Note: the PDK is modified. The flow below ran on ASAP7 with modified .lib files, in which the cells' delays, pin capacitances and power were randomly rescaled. The results are therefore not those of the original ASAP7. The other PDK files (.lef, .gds, wire RC) are unchanged.

$ cat src/rtl/sm4_out_serializer.sv
// Buffers 128-bit SM4 result blocks in a small FIFO and streams them out as
// 32-bit words (MSW first) over a valid/ready handshake. Define SM4_SER_LAST_EN to add LAST_o.
module sm4_out_serializer #(
  parameter int DEPTH = 2
) (
  input  logic         CLK_i,
  input  logic         RST_N_i,
  input  logic [127:0] DAT_i,
  input  logic         DAT_VALID_i,
  output logic [31:0]  WORD_o,
  output logic         WORD_VALID_o,
  input  logic         WORD_READY_i,
  output logic         FULL_o,
  output logic         OVF_o
`ifdef SM4_SER_LAST_EN
  ,
  output logic         LAST_o
`endif
);

  localparam int PTR_W = $clog2(DEPTH);
  localparam int CNT_W = PTR_W + 1;

  typedef enum logic {
    ST_EMPTY,
    ST_SEND
  } state_t;

  logic [127:0]     mem [DEPTH];
  logic [PTR_W-1:0] wr_ptr;
  logic [PTR_W-1:0] rd_ptr;
  logic [CNT_W-1:0] count;
  logic [CNT_W-1:0] count_nxt;
  logic [1:0]       word_idx;
  state_t           state;

  logic xfer;
  logic pop;
  logic push;
  logic drop;

  assign xfer = WORD_VALID_o && WORD_READY_i;
  assign pop  = xfer && (word_idx == 2'd3);
  // A full FIFO still accepts a block when the head leaves in the same cycle.
  assign push = DAT_VALID_i && (!FULL_o || pop);
  assign drop = DAT_VALID_i && FULL_o && !pop;

  assign count_nxt = count + CNT_W'(push) - CNT_W'(pop);

  // NOTE: the block storage has no reset; the pointers and count alone
  // decide which entries are meaningful, so clearing wide data buys nothing.
  always_ff @(posedge CLK_i) begin
    if (push) mem[wr_ptr] <= DAT_i;
  end

  // NOTE: all state below uses non-blocking assignments so every register
  // samples the pre-edge values, independent of statement order.
  always_ff @(posedge CLK_i or negedge RST_N_i) begin
    if (!RST_N_i) begin
      state        <= ST_EMPTY;
      wr_ptr       <= '0;
      rd_ptr       <= '0;
      count        <= '0;
      word_idx     <= 2'd0;
      WORD_VALID_o <= 1'b0;
      FULL_o       <= 1'b0;
      OVF_o        <= 1'b0;
    end else begin
      if (push) wr_ptr <= wr_ptr + PTR_W'(1);
      if (pop)  rd_ptr <= rd_ptr + PTR_W'(1);
      count  <= count_nxt;
      FULL_o <= (count_nxt == CNT_W'(DEPTH));
      if (drop) OVF_o <= 1'b1;

      case (state)
        ST_EMPTY: begin
          word_idx <= 2'd0;
          if (count_nxt != '0) begin
            state        <= ST_SEND;
            WORD_VALID_o <= 1'b1;
          end
        end
        ST_SEND: begin
          // Index wraps 3 -> 0 on the popping transfer, ready for the next head.
          if (xfer) word_idx <= word_idx + 2'd1;
          if (count_nxt == '0) begin
            state        <= ST_EMPTY;
            WORD_VALID_o <= 1'b0;
          end
        end
        default: begin
          state        <= ST_EMPTY;
          WORD_VALID_o <= 1'b0;
        end
      endcase
    end
  end

  // NOTE: the default assignment up front keeps this block free of latches.
  always_comb begin
    WORD_o = '0;
    if (WORD_VALID_o) begin
      case (word_idx)
        2'd0:    WORD_o = mem[rd_ptr][127:96];
        2'd1:    WORD_o = mem[rd_ptr][95:64];
        2'd2:    WORD_o = mem[rd_ptr][63:32];
        default: WORD_o = mem[rd_ptr][31:0];
      endcase
    end
  end

`ifdef SM4_SER_LAST_EN
  assign LAST_o = WORD_VALID_o && (word_idx == 2'd3);
`endif

endmodule

$ cat config.mk
export PLATFORM = asap7
export DESIGN_NAME = sm4_out_serializer
export DESIGN_NICKNAME = d
export VERILOG_FILES = /design/src/rtl/sm4_out_serializer.sv
export SDC_FILE = /design/constraint.sdc
export NUM_CORES = 1
export LEC_CHECK = 0
export BUFFER_PORTS_ARGS = -buffer_cell BUFx4_ASAP7_75t_R
export CAP_MARGIN = 20
export CORE_MARGIN = 0.75
export CORE_UTILIZATION = 30
export CORNER = TC
export CTS_BUF_LIST = BUFx16f_ASAP7_75t_R
export CTS_CLUSTER_SIZE = 16
export DETAILED_ROUTE_END_ITERATION = 7
export GPL_ROUTABILITY_DRIVEN = 0
export SYNTH_ARGS = -nofsm -noshare
export SYNTH_HDL_FRONTEND = slang
export SYNTH_SLANG_ARGS = --single-unit
export TC_NLDM_LIB_FILES = /design/modified/asap7sc7p5t_AO_RVT_TT_nldm_211120.lib /design/modified/asap7sc7p5t_INVBUF_RVT_TT_nldm_220122.lib /design/modified/asap7sc7p5t_OA_RVT_TT_nldm_211120.lib /design/modified/asap7sc7p5t_SIMPLE_RVT_TT_nldm_211120.lib /design/modified/asap7sc7p5t_SEQ_RVT_TT_nldm_220123.lib
$ cat constraint.sdc
# times in ps, capacitances in fF
create_clock -name CLK_i -period 610 [get_ports CLK_i]
set_input_delay 61 -clock CLK_i [delete_from_list [all_inputs] [get_ports CLK_i]]
set_output_delay 61 -clock CLK_i [all_outputs]
set_load 2 [all_outputs]
$ cat asap7_excerpts/config.mk
# From asap7/config.mk (excerpt)
# The design's config.mk overrides what is set with ?=.
export DONT_USE_CELLS          = *x1p*_ASAP7* *xp*_ASAP7*
export DONT_USE_CELLS          += SDF* ICG*
export PLACE_DENSITY ?= 0.60
export MIN_ROUTING_LAYER       ?= M2
export MIN_CLK_ROUTING_LAYER   ?= M4
export MAX_ROUTING_LAYER       ?= M7
$ cat asap7_excerpts/tech.lef
# From asap7/lef/asap7_tech_1x_201209.lef (excerpt)
LAYER M1
  TYPE ROUTING ;
  DIRECTION VERTICAL ;
  PITCH 0.036 ;
  WIDTH 0.018 ;
END M1
LAYER M2
  TYPE ROUTING ;
  DIRECTION HORIZONTAL ;
  WIDTH 0.018 ;
  PITCH 0.045 0.036 ;
END M2
LAYER M3
  TYPE ROUTING ;
  DIRECTION VERTICAL ;
  PITCH 0.036 ;
  WIDTH 0.018 ;
END M3
LAYER M4
  TYPE ROUTING ;
  DIRECTION HORIZONTAL ;
  PITCH 0.048 ;
  WIDTH 0.024 ;
END M4
LAYER M5
  TYPE ROUTING ;
  DIRECTION VERTICAL ;
  PITCH 0.048 ;
  WIDTH 0.024 ;
END M5
LAYER M6
  TYPE ROUTING ;
  DIRECTION HORIZONTAL ;
  PITCH 0.064 ;
  WIDTH 0.032 ;
END M6
LAYER M7
  TYPE ROUTING ;
  DIRECTION VERTICAL ;
  PITCH 0.064 ;
  WIDTH 0.032 ;
  TYPE ROUTING ;
  DIRECTION VERTICAL ;
END M7
# From asap7/lef/asap7sc7p5t_28_R_1x_220121a.lef (excerpt)
SITE asap7sc7p5t
  CLASS CORE ;
  SIZE 0.054 BY 0.270 ;
END asap7sc7p5t
$ cat asap7_excerpts/setRC.tcl
# From asap7/setRC.tcl (excerpt)
# Resistance in kohm and capacitance in fF, per um of wire. Final timing uses extracted values instead.
set_layer_rc -layer M2 -resistance 4.62311E-02 -capacitance 1.84542E-01
set_layer_rc -layer M3 -resistance 3.63251E-02 -capacitance 1.53955E-01
set_layer_rc -layer M4 -resistance 2.03083E-02 -capacitance 1.89434E-01
set_layer_rc -layer M5 -resistance 1.93005E-02 -capacitance 1.71593E-01
set_layer_rc -layer M6 -resistance 1.18619E-02 -capacitance 1.76146E-01
set_layer_rc -layer M7 -resistance 1.25311E-02 -capacitance 1.47030E-01
set_wire_rc -signal -resistance 3.23151E-02 -capacitance 1.73323E-01
set_wire_rc -clock -resistance 5.13971E-02 -capacitance 1.44549E-01
$ cat asap7_excerpts/modified/cells.lib
/* modified .lib (not the original values) */
/* An excerpt, not the whole library; the values are the modified ones that the flow read. It holds,
   for a selection of cell families, the type with the most total area after synthesis (run 1). It
   also covers part of the worst setup path after synthesis (run 1). Delay tables are given for some
   arcs of that path, cut to the rows and columns near its slews and loads. Where several tables fit
   an arc's edges, the slowest sets its delay; tables that set no delay on this path are left out.
   Further tables are examples, with their first few index points only. Units and nominal
   conditions, the same in each file, are given once. Everything else is left out. */
/* /design/modified/asap7sc7p5t_AO_RVT_TT_nldm_211120.lib (modified) */
library (asap7sc7p5t_AO_RVT_TT_nldm_211120) {
  delay_model : table_lookup;
  capacitive_load_unit (1,ff);
  leakage_power_unit : "1pW";
  time_unit : "1ps";
  voltage_unit : "1V";
  nom_voltage : 0.7;
  lu_table_template (delay_template_7x7_x1) {
    variable_1 : input_net_transition;
    variable_2 : total_output_net_capacitance;
  }
  power_lut_template (power_template_7x7_x1) {
    variable_1 : input_transition_time;
    variable_2 : total_output_net_capacitance;
  }
  cell (AO21x1_ASAP7_75t_R) {
    area : 0.08748;
    leakage_power () {
      value : 93.4264;
    }
    pin (Y) {
      direction : output;
      function : "(A1 * A2) + (B)";
      max_capacitance : 46.08;
      timing () {
        related_pin : "A1";
        timing_sense : positive_unate;
        timing_type : combinational;
        cell_rise (delay_template_7x7_x1) {
          index_1 ("5, 10, 20");
          index_2 ("0.72, 1.44, 2.88");
          values ( \
            "20.6991, 24.7617, 32.1441", \
            "22.0744, 26.1352, 33.5107", \
            "24.6009, 28.6659, 36.0565" \
          );
        }
      }
      internal_power () {
        related_pin : "B";
        when : "(!A1 * !A2)";
        rise_power (power_template_7x7_x1) {
          index_1 ("5, 10, 20");
          index_2 ("0.72, 1.44, 2.88");
          values ( \
            "0.0950077, 0.0988184, 0.101938", \
            "0.0910973, 0.0946928, 0.0979273", \
            "0.0872658, 0.0902961, 0.0943779" \
          );
        }
      }
    }
    pin (A1) {
      direction : input;
      capacitance : 0.839598;
    }
    pin (A2) {
      direction : input;
      capacitance : 0.86073;
    }
    pin (B) {
      direction : input;
      capacitance : 0.861813;
    }
  }
}
/* /design/modified/asap7sc7p5t_INVBUF_RVT_TT_nldm_220122.lib (modified) */
library (asap7sc7p5t_INVBUF_RVT_TT_nldm_211120) {
  lu_table_template (delay_template_7x7_x1) {
    variable_1 : input_net_transition;
    variable_2 : total_output_net_capacitance;
  }
  cell (BUFx2_ASAP7_75t_R) {
    area : 0.0729;
    leakage_power () {
      value : 126.876;
    }
    pin (Y) {
      direction : output;
      function : "A";
      max_capacitance : 92.16;
    }
    pin (A) {
      direction : input;
      capacitance : 0.603735;
    }
  }
  cell (BUFx3_ASAP7_75t_R) {
    area : 0.08748;
    pin (Y) {
      direction : output;
      function : "A";
      max_capacitance : 92.16;
      timing () {
        related_pin : "A";
        timing_sense : positive_unate;
        timing_type : combinational;
        cell_fall (delay_template_7x7_x1) {
          index_1 ("5, 10, 20, 40");
          index_2 ("5.76, 11.52, 23.04");
          values ( \
            "33.0331, 42.7421, 61.2686", \
            "35.5125, 45.2545, 63.7927", \
            "40.8403, 50.3351, 68.8562", \
            "50.2501, 60.0283, 78.3748" \
          );
        }
      }
    }
    pin (A) {
      direction : input;
      capacitance : 0.711437;
    }
  }
  cell (INVx1_ASAP7_75t_R) {
    area : 0.04374;
    leakage_power () {
      value : 32.23;
    }
    pin (Y) {
      direction : output;
      function : "!A";
      max_capacitance : 46.08;
      timing () {
        related_pin : "A";
        timing_sense : negative_unate;
        timing_type : combinational;
        cell_rise (delay_template_7x7_x1) {
          index_1 ("5, 10, 20");
          index_2 ("0.72, 1.44");
          values ( \
            "9.80815, 13.9746", \
            "12.3531, 16.4946", \
            "16.4623, 21.6814" \
          );
        }
      }
    }
    pin (A) {
      direction : input;
      capacitance : 0.607529;
    }
  }
}
/* /design/modified/asap7sc7p5t_OA_RVT_TT_nldm_211120.lib (modified) */
library (asap7sc7p5t_OA_RVT_TT_nldm_211120) {
  lu_table_template (delay_template_7x7_x1) {
    variable_1 : input_net_transition;
    variable_2 : total_output_net_capacitance;
  }
  cell (OA211x2_ASAP7_75t_R) {
    area : 0.11664;
    leakage_power () {
      value : 114.081;
    }
    pin (Y) {
      direction : output;
      function : "(A1 * B * C) + (A2 * B * C)";
      max_capacitance : 92.16;
      timing () {
        related_pin : "B";
        timing_sense : positive_unate;
        timing_type : combinational;
        when : "(A1 * A2 * C)";
        cell_fall (delay_template_7x7_x1) {
          index_1 ("5, 10, 20");
          index_2 ("1.44, 2.88");
          values ( \
            "50.8805, 56.6937", \
            "53.4113, 59.2732", \
            "58.1969, 64.0305" \
          );
        }
      }
    }
    pin (A1) {
      direction : input;
      capacitance : 0.47833;
    }
    pin (A2) {
      direction : input;
      capacitance : 0.50657;
    }
    pin (B) {
      direction : input;
      capacitance : 0.385936;
    }
    pin (C) {
      direction : input;
      capacitance : 0.396365;
    }
  }
}
/* /design/modified/asap7sc7p5t_SIMPLE_RVT_TT_nldm_211120.lib (modified) */
library (asap7sc7p5t_SIMPLE_RVT_TT_nldm_211120) {
  lu_table_template (delay_template_7x7_x1) {
    variable_1 : input_net_transition;
    variable_2 : total_output_net_capacitance;
  }
  power_lut_template (power_template_7x7_x1) {
    variable_1 : input_transition_time;
    variable_2 : total_output_net_capacitance;
  }
  cell (AND4x1_ASAP7_75t_R) {
    area : 0.10206;
    leakage_power () {
      value : 58.9618;
    }
    pin (Y) {
      direction : output;
      function : "(A * B * C * D)";
      max_capacitance : 46.08;
      timing () {
        related_pin : "A";
        timing_sense : positive_unate;
        timing_type : combinational;
        cell_rise (delay_template_7x7_x1) {
          index_1 ("5, 10");
          index_2 ("0.72, 1.44");
          values ( \
            "22.9821, 26.5818", \
            "23.9671, 27.5976" \
          );
        }
      }
      internal_power () {
        related_pin : "D";
        rise_power (power_template_7x7_x1) {
          index_1 ("5, 10");
          index_2 ("0.72, 1.44");
          values ( \
            "0.0927665, 0.096051", \
            "0.0898357, 0.0930285" \
          );
        }
      }
    }
    pin (A) {
      direction : input;
      capacitance : 0.755167;
    }
    pin (B) {
      direction : input;
      capacitance : 0.701702;
    }
    pin (C) {
      direction : input;
      capacitance : 0.697616;
    }
    pin (D) {
      direction : input;
      capacitance : 0.721079;
    }
  }
  cell (NAND2x1_ASAP7_75t_R) {
    area : 0.08748;
    leakage_power () {
      value : 69.339;
    }
    pin (Y) {
      direction : output;
      function : "(!A) + (!B)";
      max_capacitance : 46.08;
      timing () {
        related_pin : "A";
        timing_sense : negative_unate;
        timing_type : combinational;
        cell_rise (delay_template_7x7_x1) {
          index_1 ("5, 10");
          index_2 ("0.72, 1.44");
          values ( \
            "12.1412, 15.6093", \
            "14.1482, 17.7302" \
          );
        }
      }
    }
    pin (A) {
      direction : input;
      capacitance : 1.03969;
    }
    pin (B) {
      direction : input;
      capacitance : 1.03985;
    }
  }
  cell (NOR2x1_ASAP7_75t_R) {
    area : 0.08748;
    leakage_power () {
      value : 106.682;
    }
    pin (Y) {
      direction : output;
      function : "(!A * !B)";
      max_capacitance : 46.08;
      timing () {
        related_pin : "A";
        timing_sense : negative_unate;
        timing_type : combinational;
        cell_rise (delay_template_7x7_x1) {
          index_1 ("5, 10, 20");
          index_2 ("0.72, 1.44");
          values ( \
            "13.1046, 17.066", \
            "15.2276, 19.2204", \
            "18.5984, 23.0413" \
          );
        }
      }
    }
    pin (A) {
      direction : input;
      capacitance : 1.28174;
    }
    pin (B) {
      direction : input;
      capacitance : 1.30199;
    }
  }
  cell (OR4x1_ASAP7_75t_R) {
    area : 0.10206;
    leakage_power () {
      value : 102.151;
    }
    pin (Y) {
      direction : output;
      function : "(A) + (B) + (C) + (D)";
      max_capacitance : 46.08;
      timing () {
        related_pin : "A";
        timing_sense : positive_unate;
        timing_type : combinational;
        cell_fall (delay_template_7x7_x1) {
          index_1 ("20, 40");
          index_2 ("0.72, 1.44, 2.88");
          values ( \
            "39.0596, 43.6277, 51.0022", \
            "45.4801, 50.0158, 57.3327" \
          );
        }
      }
    }
    pin (A) {
      direction : input;
      capacitance : 0.590213;
    }
    pin (B) {
      direction : input;
      capacitance : 0.546336;
    }
    pin (C) {
      direction : input;
      capacitance : 0.542299;
    }
    pin (D) {
      direction : input;
      capacitance : 0.56156;
    }
  }
  cell (TIEHIx1_ASAP7_75t_R) {
    area : 0.04374;
    leakage_power () {
      value : 0.68393;
    }
    pin (H) {
      direction : output;
      function : "1";
    }
  }
  cell (XNOR2x2_ASAP7_75t_R) {
    area : 0.16038;
    leakage_power () {
      value : 217.614;
    }
    pin (Y) {
      direction : output;
      function : "(A * B) + (!A * !B)";
      max_capacitance : 92.16;
      timing () {
        related_pin : "A";
        timing_sense : positive_unate;
        timing_type : combinational;
        when : "B";
        cell_rise (delay_template_7x7_x1) {
          index_1 ("5, 10, 20");
          index_2 ("1.44, 2.88");
          values ( \
            "22.5675, 26.3761", \
            "23.7574, 27.5655", \
            "26.0743, 29.8697" \
          );
        }
      }
    }
    pin (A) {
      direction : input;
      capacitance : 1.245;
    }
    pin (B) {
      direction : input;
      capacitance : 1.20365;
    }
  }
}
/* /design/modified/asap7sc7p5t_SEQ_RVT_TT_nldm_220123.lib (modified) */
library (asap7sc7p5t_SEQ_RVT_TT_nldm_220123) {
  lu_table_template (delay_template_7x7) {
    variable_1 : input_net_transition;
    variable_2 : total_output_net_capacitance;
  }
  power_lut_template (passive_power_template_7x1) {
    variable_1 : input_transition_time;
  }
  cell (DFFASRHQNx1_ASAP7_75t_R) {
    area : 0.37908;
    pin (QN) {
      direction : output;
      function : "IQN";
      max_capacitance : 46.08;
      timing () {
        related_pin : "CLK";
        timing_sense : non_unate;
        timing_type : rising_edge;
        cell_fall (delay_template_7x7) {
          index_1 ("5, 10, 20");
          index_2 ("0.72, 1.44");
          values ( \
            "42.8994, 47.6691", \
            "44.3028, 49.0835", \
            "47.0559, 51.8379" \
          );
        }
      }
    }
    pin (CLK) {
      direction : input;
      capacitance : 0.652688;
    }
    pin (D) {
      direction : input;
      capacitance : 0.791967;
    }
    pin (RESETN) {
      direction : input;
      capacitance : 1.0431;
    }
    pin (SETN) {
      direction : input;
      capacitance : 1.52202;
    }
    ff (IQN,IQNN) {
      clear : "!SETN";
      clocked_on : "CLK";
      next_state : "!D";
      preset : "!RESETN";
    }
  }
  cell (DFFHQNx1_ASAP7_75t_R) {
    area : 0.2916;
    leakage_power () {
      value : 160.816;
    }
    pin (QN) {
      direction : output;
      function : "IQN";
      max_capacitance : 46.08;
    }
    pin (CLK) {
      direction : input;
      capacitance : 0.669378;
      internal_power () {
        when : "(!D * !QN)";
        fall_power (passive_power_template_7x1) {
          index_1 ("5, 10, 20");
          values ( \
            "0.642697, 0.638854, 0.632247" \
          );
        }
      }
    }
    pin (D) {
      direction : input;
      capacitance : 0.787939;
    }
    ff (IQN,IQNN) {
      clocked_on : "CLK";
      next_state : "!D";
    }
  }
}
The following results are with the modified .lib, not the original.
==> Cells and area after synthesis (run 1), for the excerpt's cell types <==
{ "synth_cell_usage": {"columns": ["cell", "count", "area_um2"], "rows": [
  ["DFFHQNx1", 256, 74.650],
  ["AO21x1", 344, 30.093],
  ["AND4x1", 257, 26.229],
  ["INVx1", 264, 11.547],
  ["NAND2x1", 101, 8.835],
  ["BUFx2", 111, 8.092],
  ["OA211x2", 43, 5.016],
  ["NOR2x1", 51, 4.461],
  ["DFFASRHQNx1", 10, 3.791],
  ["BUFx3", 17, 1.487],
  ["XNOR2x2", 5, 0.802],
  ["OR4x1", 2, 0.204],
  ["TIEHIx1", 1, 0.044],
  ["other types (18)", 126, 15.455],
  ["total", 1588, 190.706]
]} }

==> Cell delays on the worst setup path before layout (run 1) <==
No wires, ideal clock.
{ "synth_launch": {"path_type": "register to output", "launch_clk_at_ps": 0.0} }
{ "synth_arcs": {"columns": ["cell", "pins", "edge_in_out", "input_transition_ps", "fanout", "output_load_fF", "arc_delay_ps", "out_arrival_ps"], "rows": [
  ["DFFASRHQNx1", "CLK to QN", "rise to fall", 0.0, 1, 0.60, 40.7, 40.7],
  ["BUFx2", "A to Y", "fall to fall", 16.5, 4, 2.63, 36.6, 77.3],
  ["BUFx3", "A to Y", "fall to fall", 19.9, 10, 6.68, 42.3, 119.6],
  ["BUFx3", "A to Y", "fall to fall", 28.6, 10, 9.44, 51.0, 170.6],
  ["BUFx3", "A to Y", "fall to fall", 37.6, 10, 9.84, 56.0, 226.6],
  ["OR4x1", "A to Y", "fall to fall", 39.2, 1, 0.38, 43.1, 269.7],
  ["OA211x2", "B to Y", "fall to fall", 13.3, 1, 2.00, 57.3, 327.0]
]} }
{ "synth_capture": {"t_arrival_ps": 327.0, "t_required_ps": 549.0, "setup_slack_ps": 222.0} }

The following results are with the modified .lib, not the original.
==> results_dict.tcl, run 1 <==
set metrics [dict create \
    outcome "finished with violations" \
    violations "slew limit" \
    grt_util_all_layers 0.09342 \
    min_from "DAT_i[121]" \
    synthCells 1588 \
    cp_max_fo 12 \
    fin_util 0.3376 \
    synth_area_per_cell_sq_um 0.1201 \
    cp.arrival_ps 534 \
    max-cap-violations 0 \
    path_buf_inv 2 \
    finalPower_w 0.003361 \
    synth.distinct_cells 31 \
    remaining_drc_errors 0 \
    async_flop_share 0.03759 \
    rows 93 \
    path_class "flip-flop to output port" \
    yosysWarnings 1 \
    hold_viol_final 0 \
    drt_wl_total_mm 5.735 \
    fin_worst_skew_ps 12.69 \
    die_h_microns 26.71 \
    cts_buffers 20 \
    hpwl_mm 3.926 \
    area_growth_pct 11.86 \
    vias 14840 \
    timing.final.crit_share 0.9760 \
    rr_startpoint "word_idx[0]" \
    grt_start_max_net_pins 118 \
    crit_slowest_cell "DFFASRHQNx1" \
    power.density_nw_per_um2 15750 \
    startpoint_type "flip-flop" \
    reg2reg_to "mem[1][46]" \
    maxSlewViolCount 32 \
    holdPathStages 3 \
    cts_sinks 266 \
    crit_required_ps 549 \
    wl_m4_microns 533 \
    insertion_delay_ps 116 \
    first_pass_iters 5 \
    design.portCount 167 \
    grt_pass1_wl_mm 8.101 \
    avgRoutedWirePerCell_microns 3.012 \
    routedLengthm2_mm 2.271 \
    r2r_slack_ps 94 \
    start_util 0.3018 \
    die_area_sq_um 713.5 \
    path_cells "NOR2x2 > BUFx3 > OA211x2 > AO21x1 > OA21x2 > BUFx4" \
    cts.path.max_buffers 3 \
    grt_pass1_vias 12890 \
    die_w_microns 26.71 \
    end_kind "output port" \
    ant_nets 0 \
    ys_ff_latch 266 \
    min_period_ps 595.4 \
    cpPeakStageDelay_ps 94 \
    startpoint "word_idx[0]" \
    worst_slew_pin_slew_ps 354.7 \
    drt_iter0_markers 350 \
    diodes 0 \
    synth-seq-area-share 0.4113 \
    ys.flop_type "DFFHQNx1" \
    cts-root-buf "BUFx16f" \
    drive_above_1_share 0.2047 \
    hold_end "mem[1][121]" \
    cts_tree "built" \
    crit_family "compound AO/OA/AOI/OAI gates" \
    finalSetupTns_ps 0 \
    irDropWorstVdd_uv 4813 \
    vias_per_cell 7.794 \
    fmax_mhz 1680 \
    synth_area_sq_um 190.7 \
    grt_overflow 0 \
    io_buffers 166 \
    htree_levels 1 \
    ff2ff_path_depth 5 \
    slew_headroom -0.1086 \
    dr_wl_m3_mm 2.696 \
    clk_pin_slew_ps 24 \
    layout.nets 1801 \
    hold_slack_ps 5.038 \
    coreArea_sq_um 631.9 \
    rsz0062_at_grt "no" \
    setup_viol 0 \
    hold_path_class "primary input to flip-flop" \
    total_leakage_power_nw 138.6 \
]
[timing repair]
action | in CTS | in global routing
hold buffers | 4 | 0
endpoints found under the setup margin | 23 | 8
endpoints found under the hold margin | 13 | 0
cloned | 0 | 1
pin swaps | 0 | 1
gates resized for setup | 4 | 1
setup buffers | 1 | 3
[registers in the layout (all words and copies together) (netlist names)]
name,count
word_idx,2
count,2
state,1
FULL_o,1
wr_ptr,1
WORD_VALID_o,1
rd_ptr,1
mem,256
OVF_o,1
[layout make-up]
cell class | instances | area (sq um)
clock buffer | 21 | 6.736
clock inverter | 3 | 0.4374
fill | 2933 | 418.5
inverter | 264 | 11.63
multi-input combinational | 899 | 86.66
sequential | 266 | 78.44
tap | 233 | 6.794
tie | 10 | 0.4374
timing repair buffer | 208 | 22.18
[routing by layer]
metal | global-route usage | up-vias | part of all wire
M1 | - | 5579 | -
M2 | 0.2273 | 8193 | 0.40
M3 | 0.1835 | 917 | 0.47
M4 | 0.02182 | 149 | 0.093
M5 | 0.02299 | 2 | 0.041
M6 | 0 | 0 | 0
M7 | 0 | - | 0
[placed cells by master, fill, tap and decap left out, drive strengths merged, types with 5 or more instances in the layout]
| cell | n |
|---|---|
| DFFHQN | 256 |
| XNOR2 | 5 |
| INV | 266 |
| AOI21 | 6 |
| BUF | 229 |
| AND4 | 257 |
| NOR2 | 53 |
| TIEHI | 10 |
| AO21 | 344 |
| AO32 | 22 |
| OA211 | 43 |
| NAND2 | 101 |
| DFFASRHQN | 10 |
| OA21 | 45 |
| AND2 | 6 |
[stage by stage]
| step | instances | worst slack, ps | area [sq um] |
|---|---|---|---|
| global route | 1904 | 2.143 | 213.3 |
| detailed placement | 1871 | 110.5 | 205.3 |
| CTS | 1900 | 2.529 | 212.9 |
| floorplan | 1597 | 222.0 | 191.1 |
| global placement | 1871 | 109.8 | 205.3 |
| finish | 1904 | 14.65 | 213.3 |
[cell usage after synthesis (2+ instances only)]
library cell  instances  area share
OR2x2                 2     0.00092
AND4x1              257        0.14
XNOR2x2               5      0.0042
BUFx4f                2      0.0012
BUFx3                17      0.0078
OR4x1                 2      0.0011
OA21x2               45       0.024
OA211x2              43       0.026
INVx1               264       0.061
NOR2x1               51       0.023
DFFASRHQNx1          10       0.020
BUFx6f               28       0.021
DFFHQNx1            256        0.39
NAND3x2               2      0.0031
BUFx2               111       0.042
AO32x1               22       0.013
AOI21x1               6      0.0037
NAND2x1             101       0.046
AO31x2                2      0.0024
AND3x1                3      0.0014
AND2x2                6      0.0028
AO21x1              344        0.16
[worst min-delay path: cells and delay by family]
family | cells | cell delay [ps]
simple gates | 1 | 17
buf+inv | 1 | 33
compound gates | 1 | 22
[worst max-delay path by stage]
stage          cells past startpoint  slack [ps]         end
2_1_floorplan                      6         222   WORD_o[4]
3_3_place_gp                       6         110  WORD_o[21]
3_5_place_dp                       6         111  WORD_o[21]
4_1_cts                            6           3   WORD_o[6]
5_1_grt                            6           2   WORD_o[6]
6_report                           6          15  WORD_o[14]
[cell families after synthesis]
| kind of cell | count (synthesis) | share of synthesized area |
|---|---|---|
| AO/OA/AOI/OAI | 466 | 0.2308 |
| buffers and inverters | 423 | 0.1348 |
| AND/OR/NAND/NOR | 427 | 0.2187 |
| flip-flops | 266 | 0.4113 |
| XOR/XNOR | 5 | 0.004205 |
| other | 1 | 0.0002294 |
[report_power, final]
| group | total (W) | internal, W | switching (W) |
|---|---|---|---|
| Clock | 0.000507 | 0.000269 | 0.000238 |
| Combinational | 0.00160 | 0.000664 | 0.000940 |
| Sequential | 0.00125 | 0.00109 | 0.000155 |
| Total | 0.00336 | 0.00203 | 0.00133 |
Note: power is estimated with default switching activity, not from simulation.
==> run 2, diff against run 1 <==
--- a/config.mk
+++ b/config.mk
@@ -10,7 +10,6 @@
 export CORE_MARGIN = 0.75
 export CORE_UTILIZATION = 30
 export CORNER = TC
-export CTS_BUF_LIST = BUFx16f_ASAP7_75t_R
 export CTS_CLUSTER_SIZE = 16
 export DETAILED_ROUTE_END_ITERATION = 7
 export GPL_ROUTABILITY_DRIVEN = 0
The following results are with the modified .lib, not the original.
==> run 2 against run 1 <==
Effect of this change: the flow now finishes without violations; register-to-register slack about the same; critical path depth unchanged; routed wire length up 0.82%; fmax down 1.9%; non-clock buffer count up 135; flip-flop and latch count unchanged; die area unchanged; clock power down 4%; setup slack worse by 12 ps; via count up 4.3%; power up 0.99%; first-iteration DRC count down 3.4%.
==> results_dict.tcl, run 2 (synthesis gave the netlist of run 1 again) <==
set metrics [dict create \
    die_area_sq_um 713.5 \
    slew_headroom 0.003616 \
    cp_common_cell "AO21x1" \
    drive_above_1_share 0.2652 \
    irDropWorstVdd_uv 4962 \
    die_h_microns 26.71 \
    p_switching_w 0.001347 \
    min_period_ps 607.1 \
    fin_util 0.3544 \
    startpoint_type "flip-flop" \
    total_leakage_power_nw 148.7 \
    finalSetupTns_ps 0 \
    rows 93 \
    clk_pin_slew_ps 25 \
    die_w_microns 26.71 \
    crit_slowest_cell "DFFASRHQNx1" \
    final_cell_mix "AO21x1, INVx1, AND4x1" \
    cp.arrival_ps 546 \
    dpl.cell_count 1871 \
    max-cap-violations 0 \
    avgRoutedWirePerCell_microns 2.836 \
    htree_levels 1 \
    n_fill_cell 3017 \
    layout_commonest_cell "AO21x1" \
    end_kind "output port" \
    grt_pass1_wl_mm 8.280 \
    cts.path.max_buffers 3 \
    timing.final.crit_share 0.9953 \
    grtUsagem2 0.2321 \
    cts_sinks 266 \
    start_util 0.3018 \
    drt_wl_total_mm 5.782 \
    r2r_slack_ps 93 \
    worst_slew_pin_slew_ps 318.8 \
    ant_nets 0 \
    fin_ws_ps 2.850 \
    switching_share 0.3969 \
    multiInputGateArea_sq_um 86.78 \
    crit_path_end "WORD_o[19]" \
    power.density_nw_per_um2 15150 \
    layout.nets 1936 \
    cts_buffers 20 \
    hpwl_mm 3.926 \
    area_growth_pct 17.43 \
    largest_reg_flops 256 \
    path_class "flip-flop to output port" \
    cts-root-buf "BUFx8" \
    p_seq_frac 0.368 \
    setup_viol 0 \
    hold_path_class "primary input to flip-flop" \
    grt_pass1_vias 13590 \
    ff2ff_path_depth 7 \
    io_buffers 166 \
    diodes 0 \
    power_frac_comb 0.488 \
    cp_max_fo 45 \
    grt_util_all_layers 0.09462 \
    remaining_drc_errors 0 \
    path_cells "BUFx10 > NOR2x1 > AO21x1 > AO21x1 > OA21x2 > BUFx4" \
    finalNonFillerCells 2039 \
    maxSlewViolCount 0 \
    m3_usage 0.1905 \
    rsz0062_at_grt "yes" \
    design.portCount 167 \
    gr-usage-m4 0.01893 \
    p_clk_frac 0.144 \
    insertion_delay_ps 141 \
    outcome "finished, final reports clean" \
    drt_iter0_markers 338 \
    fin_worst_skew_ps 12.64 \
    place_ws_ps 110.5 \
    fmax_mhz 1647 \
    top_regs "mem x256, count x2, word_idx x2" \
    first_pass_iters 4 \
    cts_tree "built" \
    grt_start_max_net_pins 118 \
    rr_startpoint "word_idx[0]" \
    vias_per_cell 7.589 \
    grt-busiest-layer "M2" \
    reg2reg_to "mem[1][46]" \
    crit_required_ps 549 \
    top_register "mem" \
    internal-power_w 0.002047 \
    coreArea_sq_um 631.9 \
    startpoint "rd_ptr" \
    hold_viol_final 0 \
    grt_overflow 0 \
    cpPeakStageDelay_ps 86 \
    seq_area_sq_um 78.44 \
    vias 15470 \
]
## run 2: layout make-up
class | count | share of cell area
Tap cell | 233 | 0.03034
Inverter | 264 | 0.05202
Timing Repair Buffer | 343 | 0.1476
Multi-Input combinational cell | 899 | 0.3875
Sequential cell | 266 | 0.3503
Clock inverter | 1 | 0.001562
Clock buffer | 23 | 0.02878
Tie cell | 10 | 0.001953
## run 2: critical path: cells and delay by family (launching register included)
family / cells / cell delay (ps)
compound gates: 3 / 124
buf+inv: 2 / 125
flops: 1 / 86
simple gates: 1 / 42
## run 2: how the worst min path moves through the flow
| stage | startpoint | end | depth (start not counted) |
|---|---|---|---|
| 2_1_floorplan | RST_N_i | FULL_o | 0 |
| 3_3_place_gp | mem[1][95] | mem[1][95] | 1 |
| 3_5_place_dp | mem[0][95] | mem[0][95] | 1 |
| 4_1_cts | RST_N_i | OVF_o | 3 |
| 5_1_grt | DAT_i[123] | mem[1][123] | 4 |
| 6_report | DAT_i[121] | mem[1][121] | 4 |
## run 2: metal layers
layer	routed length [microns]	up-vias	share of wire
M1	-	5849	-
M2	2316	8520	0.40
M3	2780	952	0.48
M4	501	150	0.087
M5	183	2	0.032
M6	0	0	0
M7	0	-	0
## run 2: timing repair
item,in CTS,in global routing
setup buffers,4,5
gates cloned,1,2
hold endpoints to repair,267,2
gates resized for setup,6,24
setup endpoints to repair,32,28
hold buffers,131,1
pin swaps,1,7
## run 2: through the flow
step | area, sq um | hold WS (ps) | total power (W)
finish | 223.9 | 5.412 | 0.003394
global route | 223.9 | 0.4147 | 0.003487
CTS | 222.3 | 0.1318 | 0.003355
detailed placement | 205.3 | 52.92 | 0.002858
global placement | 205.3 | 52.60 | 0.002848
floorplan | 191.1 | 43.65 | 0.002606
## run 2: power by group through the flow
stage | combinational [W] | sequential [W] | clock (W)
after detailed placement | 0.00158 | 0.00128 | 0
after global routing | 0.00172 | 0.00126 | 0.000504
final | 0.00166 | 0.00125 | 0.000489
after CTS | 0.00162 | 0.00125 | 0.000489
after floorplan | 0.00135 | 0.00125 | 0
after global placement | 0.00157 | 0.00127 | 0
==> run 3, diff against run 2 <==
--- a/config.mk
+++ b/config.mk
@@ -10,9 +10,9 @@
 export CORE_MARGIN = 0.75
 export CORE_UTILIZATION = 30
 export CORNER = TC
-export CTS_CLUSTER_SIZE = 16
 export DETAILED_ROUTE_END_ITERATION = 7
 export GPL_ROUTABILITY_DRIVEN = 0
+export GPL_TIMING_DRIVEN = 0
 export SYNTH_ARGS = -nofsm -noshare
 export SYNTH_HDL_FRONTEND = slang
 export SYNTH_SLANG_ARGS = --single-unit
The following results are with the modified .lib, not the original.
==> run 3 against run 2 <==
Effect of this change: via count increased by 4.0%; hold slack improved by 1.3 ps; core utilization up 1.2 points; largest cell class unchanged; critical endpoint is now WORD_o[9]; design area grew 3.5%; count of clock-buffer cells in the layout grew 1; setup slack gained 4.4 ps.
==> results_dict.tcl, run 3 (synthesis gave the netlist of run 1 again) <==
set metrics [dict create \
    area_growth_pct 21.52 \
    path_class "flip-flop to output port" \
    layout.nets 2045 \
    cp_max_fo 10 \
    power.density_nw_per_um2 15060 \
    cp.arrival_ps 542 \
    die_w_microns 26.71 \
    outcome "finished, final reports clean" \
    grt_overflow 0 \
    rows 93 \
    grt_pass1_vias 14420 \
    drt_iter0_markers 273 \
    hold_path_class "primary input to flip-flop" \
    cts.path.max_buffers 3 \
    reg2reg_to "mem[0][52]" \
    avgRoutedWirePerCell_microns 2.898 \
    grt_pass1_wl_mm 8.775 \
    drive_above_1_share 0.3080 \
    layout_commonest_cell "AO21x1" \
    start_util 0.3018 \
    grt_util_all_layers 0.1023 \
    htree_levels 1 \
    cts-root-buf "BUFx8" \
    placed_cell_area_sq_um 214.8 \
    hold_viol_final 0 \
    vias_per_cell 7.468 \
    fin_area_sq_um 231.7 \
    coreArea_sq_um 631.9 \
    fmax_mhz 1659 \
    io_buffers 166 \
    hpwl_mm 4.762 \
    crit_required_ps 549 \
    startpoint "rd_ptr" \
    r2r_slack_ps 167 \
    startpoint_type "flip-flop" \
    maxSlewViolCount 0 \
    ff2ff_path_depth 7 \
    wl_m4_microns 725 \
    remaining_drc_errors 0 \
    final_cell_mix "AO21x1, INVx1, AND4x1" \
    rr_startpoint "word_idx[1]" \
    routedLengthm2_mm 2.328 \
    worst_slew_pin_slew_ps 95.97 \
    dr_wl_m3_mm 2.935 \
    clk_pin_slew_ps 30 \
    first_pass_iters 4 \
    rsz0062_at_grt "yes" \
    vias 16090 \
    grt_start_max_net_pins 23 \
    setup_viol 0 \
    fin_util 0.3668 \
    insertion_delay_ps 139 \
    top_regs "mem x256, count x2, word_idx x2" \
    cts_sinks 266 \
    min_period_ps 602.7 \
    top_register "mem" \
    slew_headroom 0.7001 \
    fin_worst_skew_ps 13.25 \
    cts_tree "built" \
    ant_nets 0 \
    timing.final.crit_share 0.9881 \
    end_kind "output port" \
    die_h_microns 26.71 \
    die_area_sq_um 713.5 \
    design.portCount 167 \
    largest_reg_flops 256 \
    drt_wl_total_mm 6.245 \
    crit_path_end "WORD_o[9]" \
    cts_buffers 17 \
    irDropWorstVdd_uv 4120 \
    total_leakage_power_nw 157.2 \
    diodes 0 \
    max-cap-violations 0 \
]
[run 3: area by class of cell]
cell class | instances | area [sq um]
tap | 233 | 6.794
timing repair buffer | 297 | 26.51
clock buffer | 24 | 5.701
multi-input combinational | 898 | 86.52
buffer | 159 | 15.16
sequential | 266 | 78.44
tie | 10 | 0.4374
clock inverter | 4 | 0.6415
fill | 3124 | 400.1
inverter | 264 | 11.55
[run 3: critical path, cell delays in order, from the launching register on]
cell,delay [ps]
DFFASRHQNx1,49
BUFx2,42
BUFx3,54
BUFx3,58
AO21x1,46
AO32x1,54
OA21x2,47
BUFx4,45
[run 3: stage by stage]
stage	worst slack [ps]	instances	hold WS (ps)	setup TNS (ps)	total power, W
2_1_floorplan	222.0	1597	43.65	0	0.002606
3_3_place_gp	119.7	1996	52.48	0	0.002992
3_5_place_dp	120.1	1996	52.71	0	0.003000
4_1_cts	3.186	2153	1.412	0	0.003464
5_1_grt	-2.330	2155	2.909	-12.73	0.003577
6_report	7.252	2155	6.692	0	0.003491
[run 3: power breakdown]
group | switching [W] | internal, W | leakage [nW] | total [W]
clock network | 0.000237 | 0.000223 | 8.48 | 0.000460
logic | 0.00103 | 0.000761 | 106 | 0.00179
registers | 0.000150 | 0.00109 | 42.4 | 0.00124
total | 0.00141 | 0.00208 | 157 | 0.00349
[run 3: repair_timing]
| item | CTS | global route |
|---|---|---|
| endpoints found under the setup margin | 28 | 30 |
| endpoints found under the hold margin | 264 | 3 |
| gates cloned | 0 | 0 |
| hold buffers | 129 | 1 |
| resized for setup | 15 | 18 |
| setup buffers | 0 | 1 |
[run 3: how the worst min path moves through the flow]
| stage | startpoint | to | cells after the start |
|---|---|---|---|
| final | DAT_i[41] | mem[1][41] | 4 |
| after global routing | DAT_i[100] | mem[1][100] | 4 |
| after CTS | RST_N_i | FULL_o | 3 |
| after detailed placement | mem[0][112] | mem[0][112] | 1 |
| after global placement | OVF_o | OVF_o | 1 |
| after floorplan | RST_N_i | FULL_o | 0 |
[run 3: layer usage]
metal,vias up,GRT usage,share of wire
M7,-,0,0
M6,0,0,0.00080
M5,2,0.02412,0.040
M4,183,0.03033,0.12
M3,1168,0.2045,0.47
M2,8667,0.2397,0.37
M1,6073,-,-
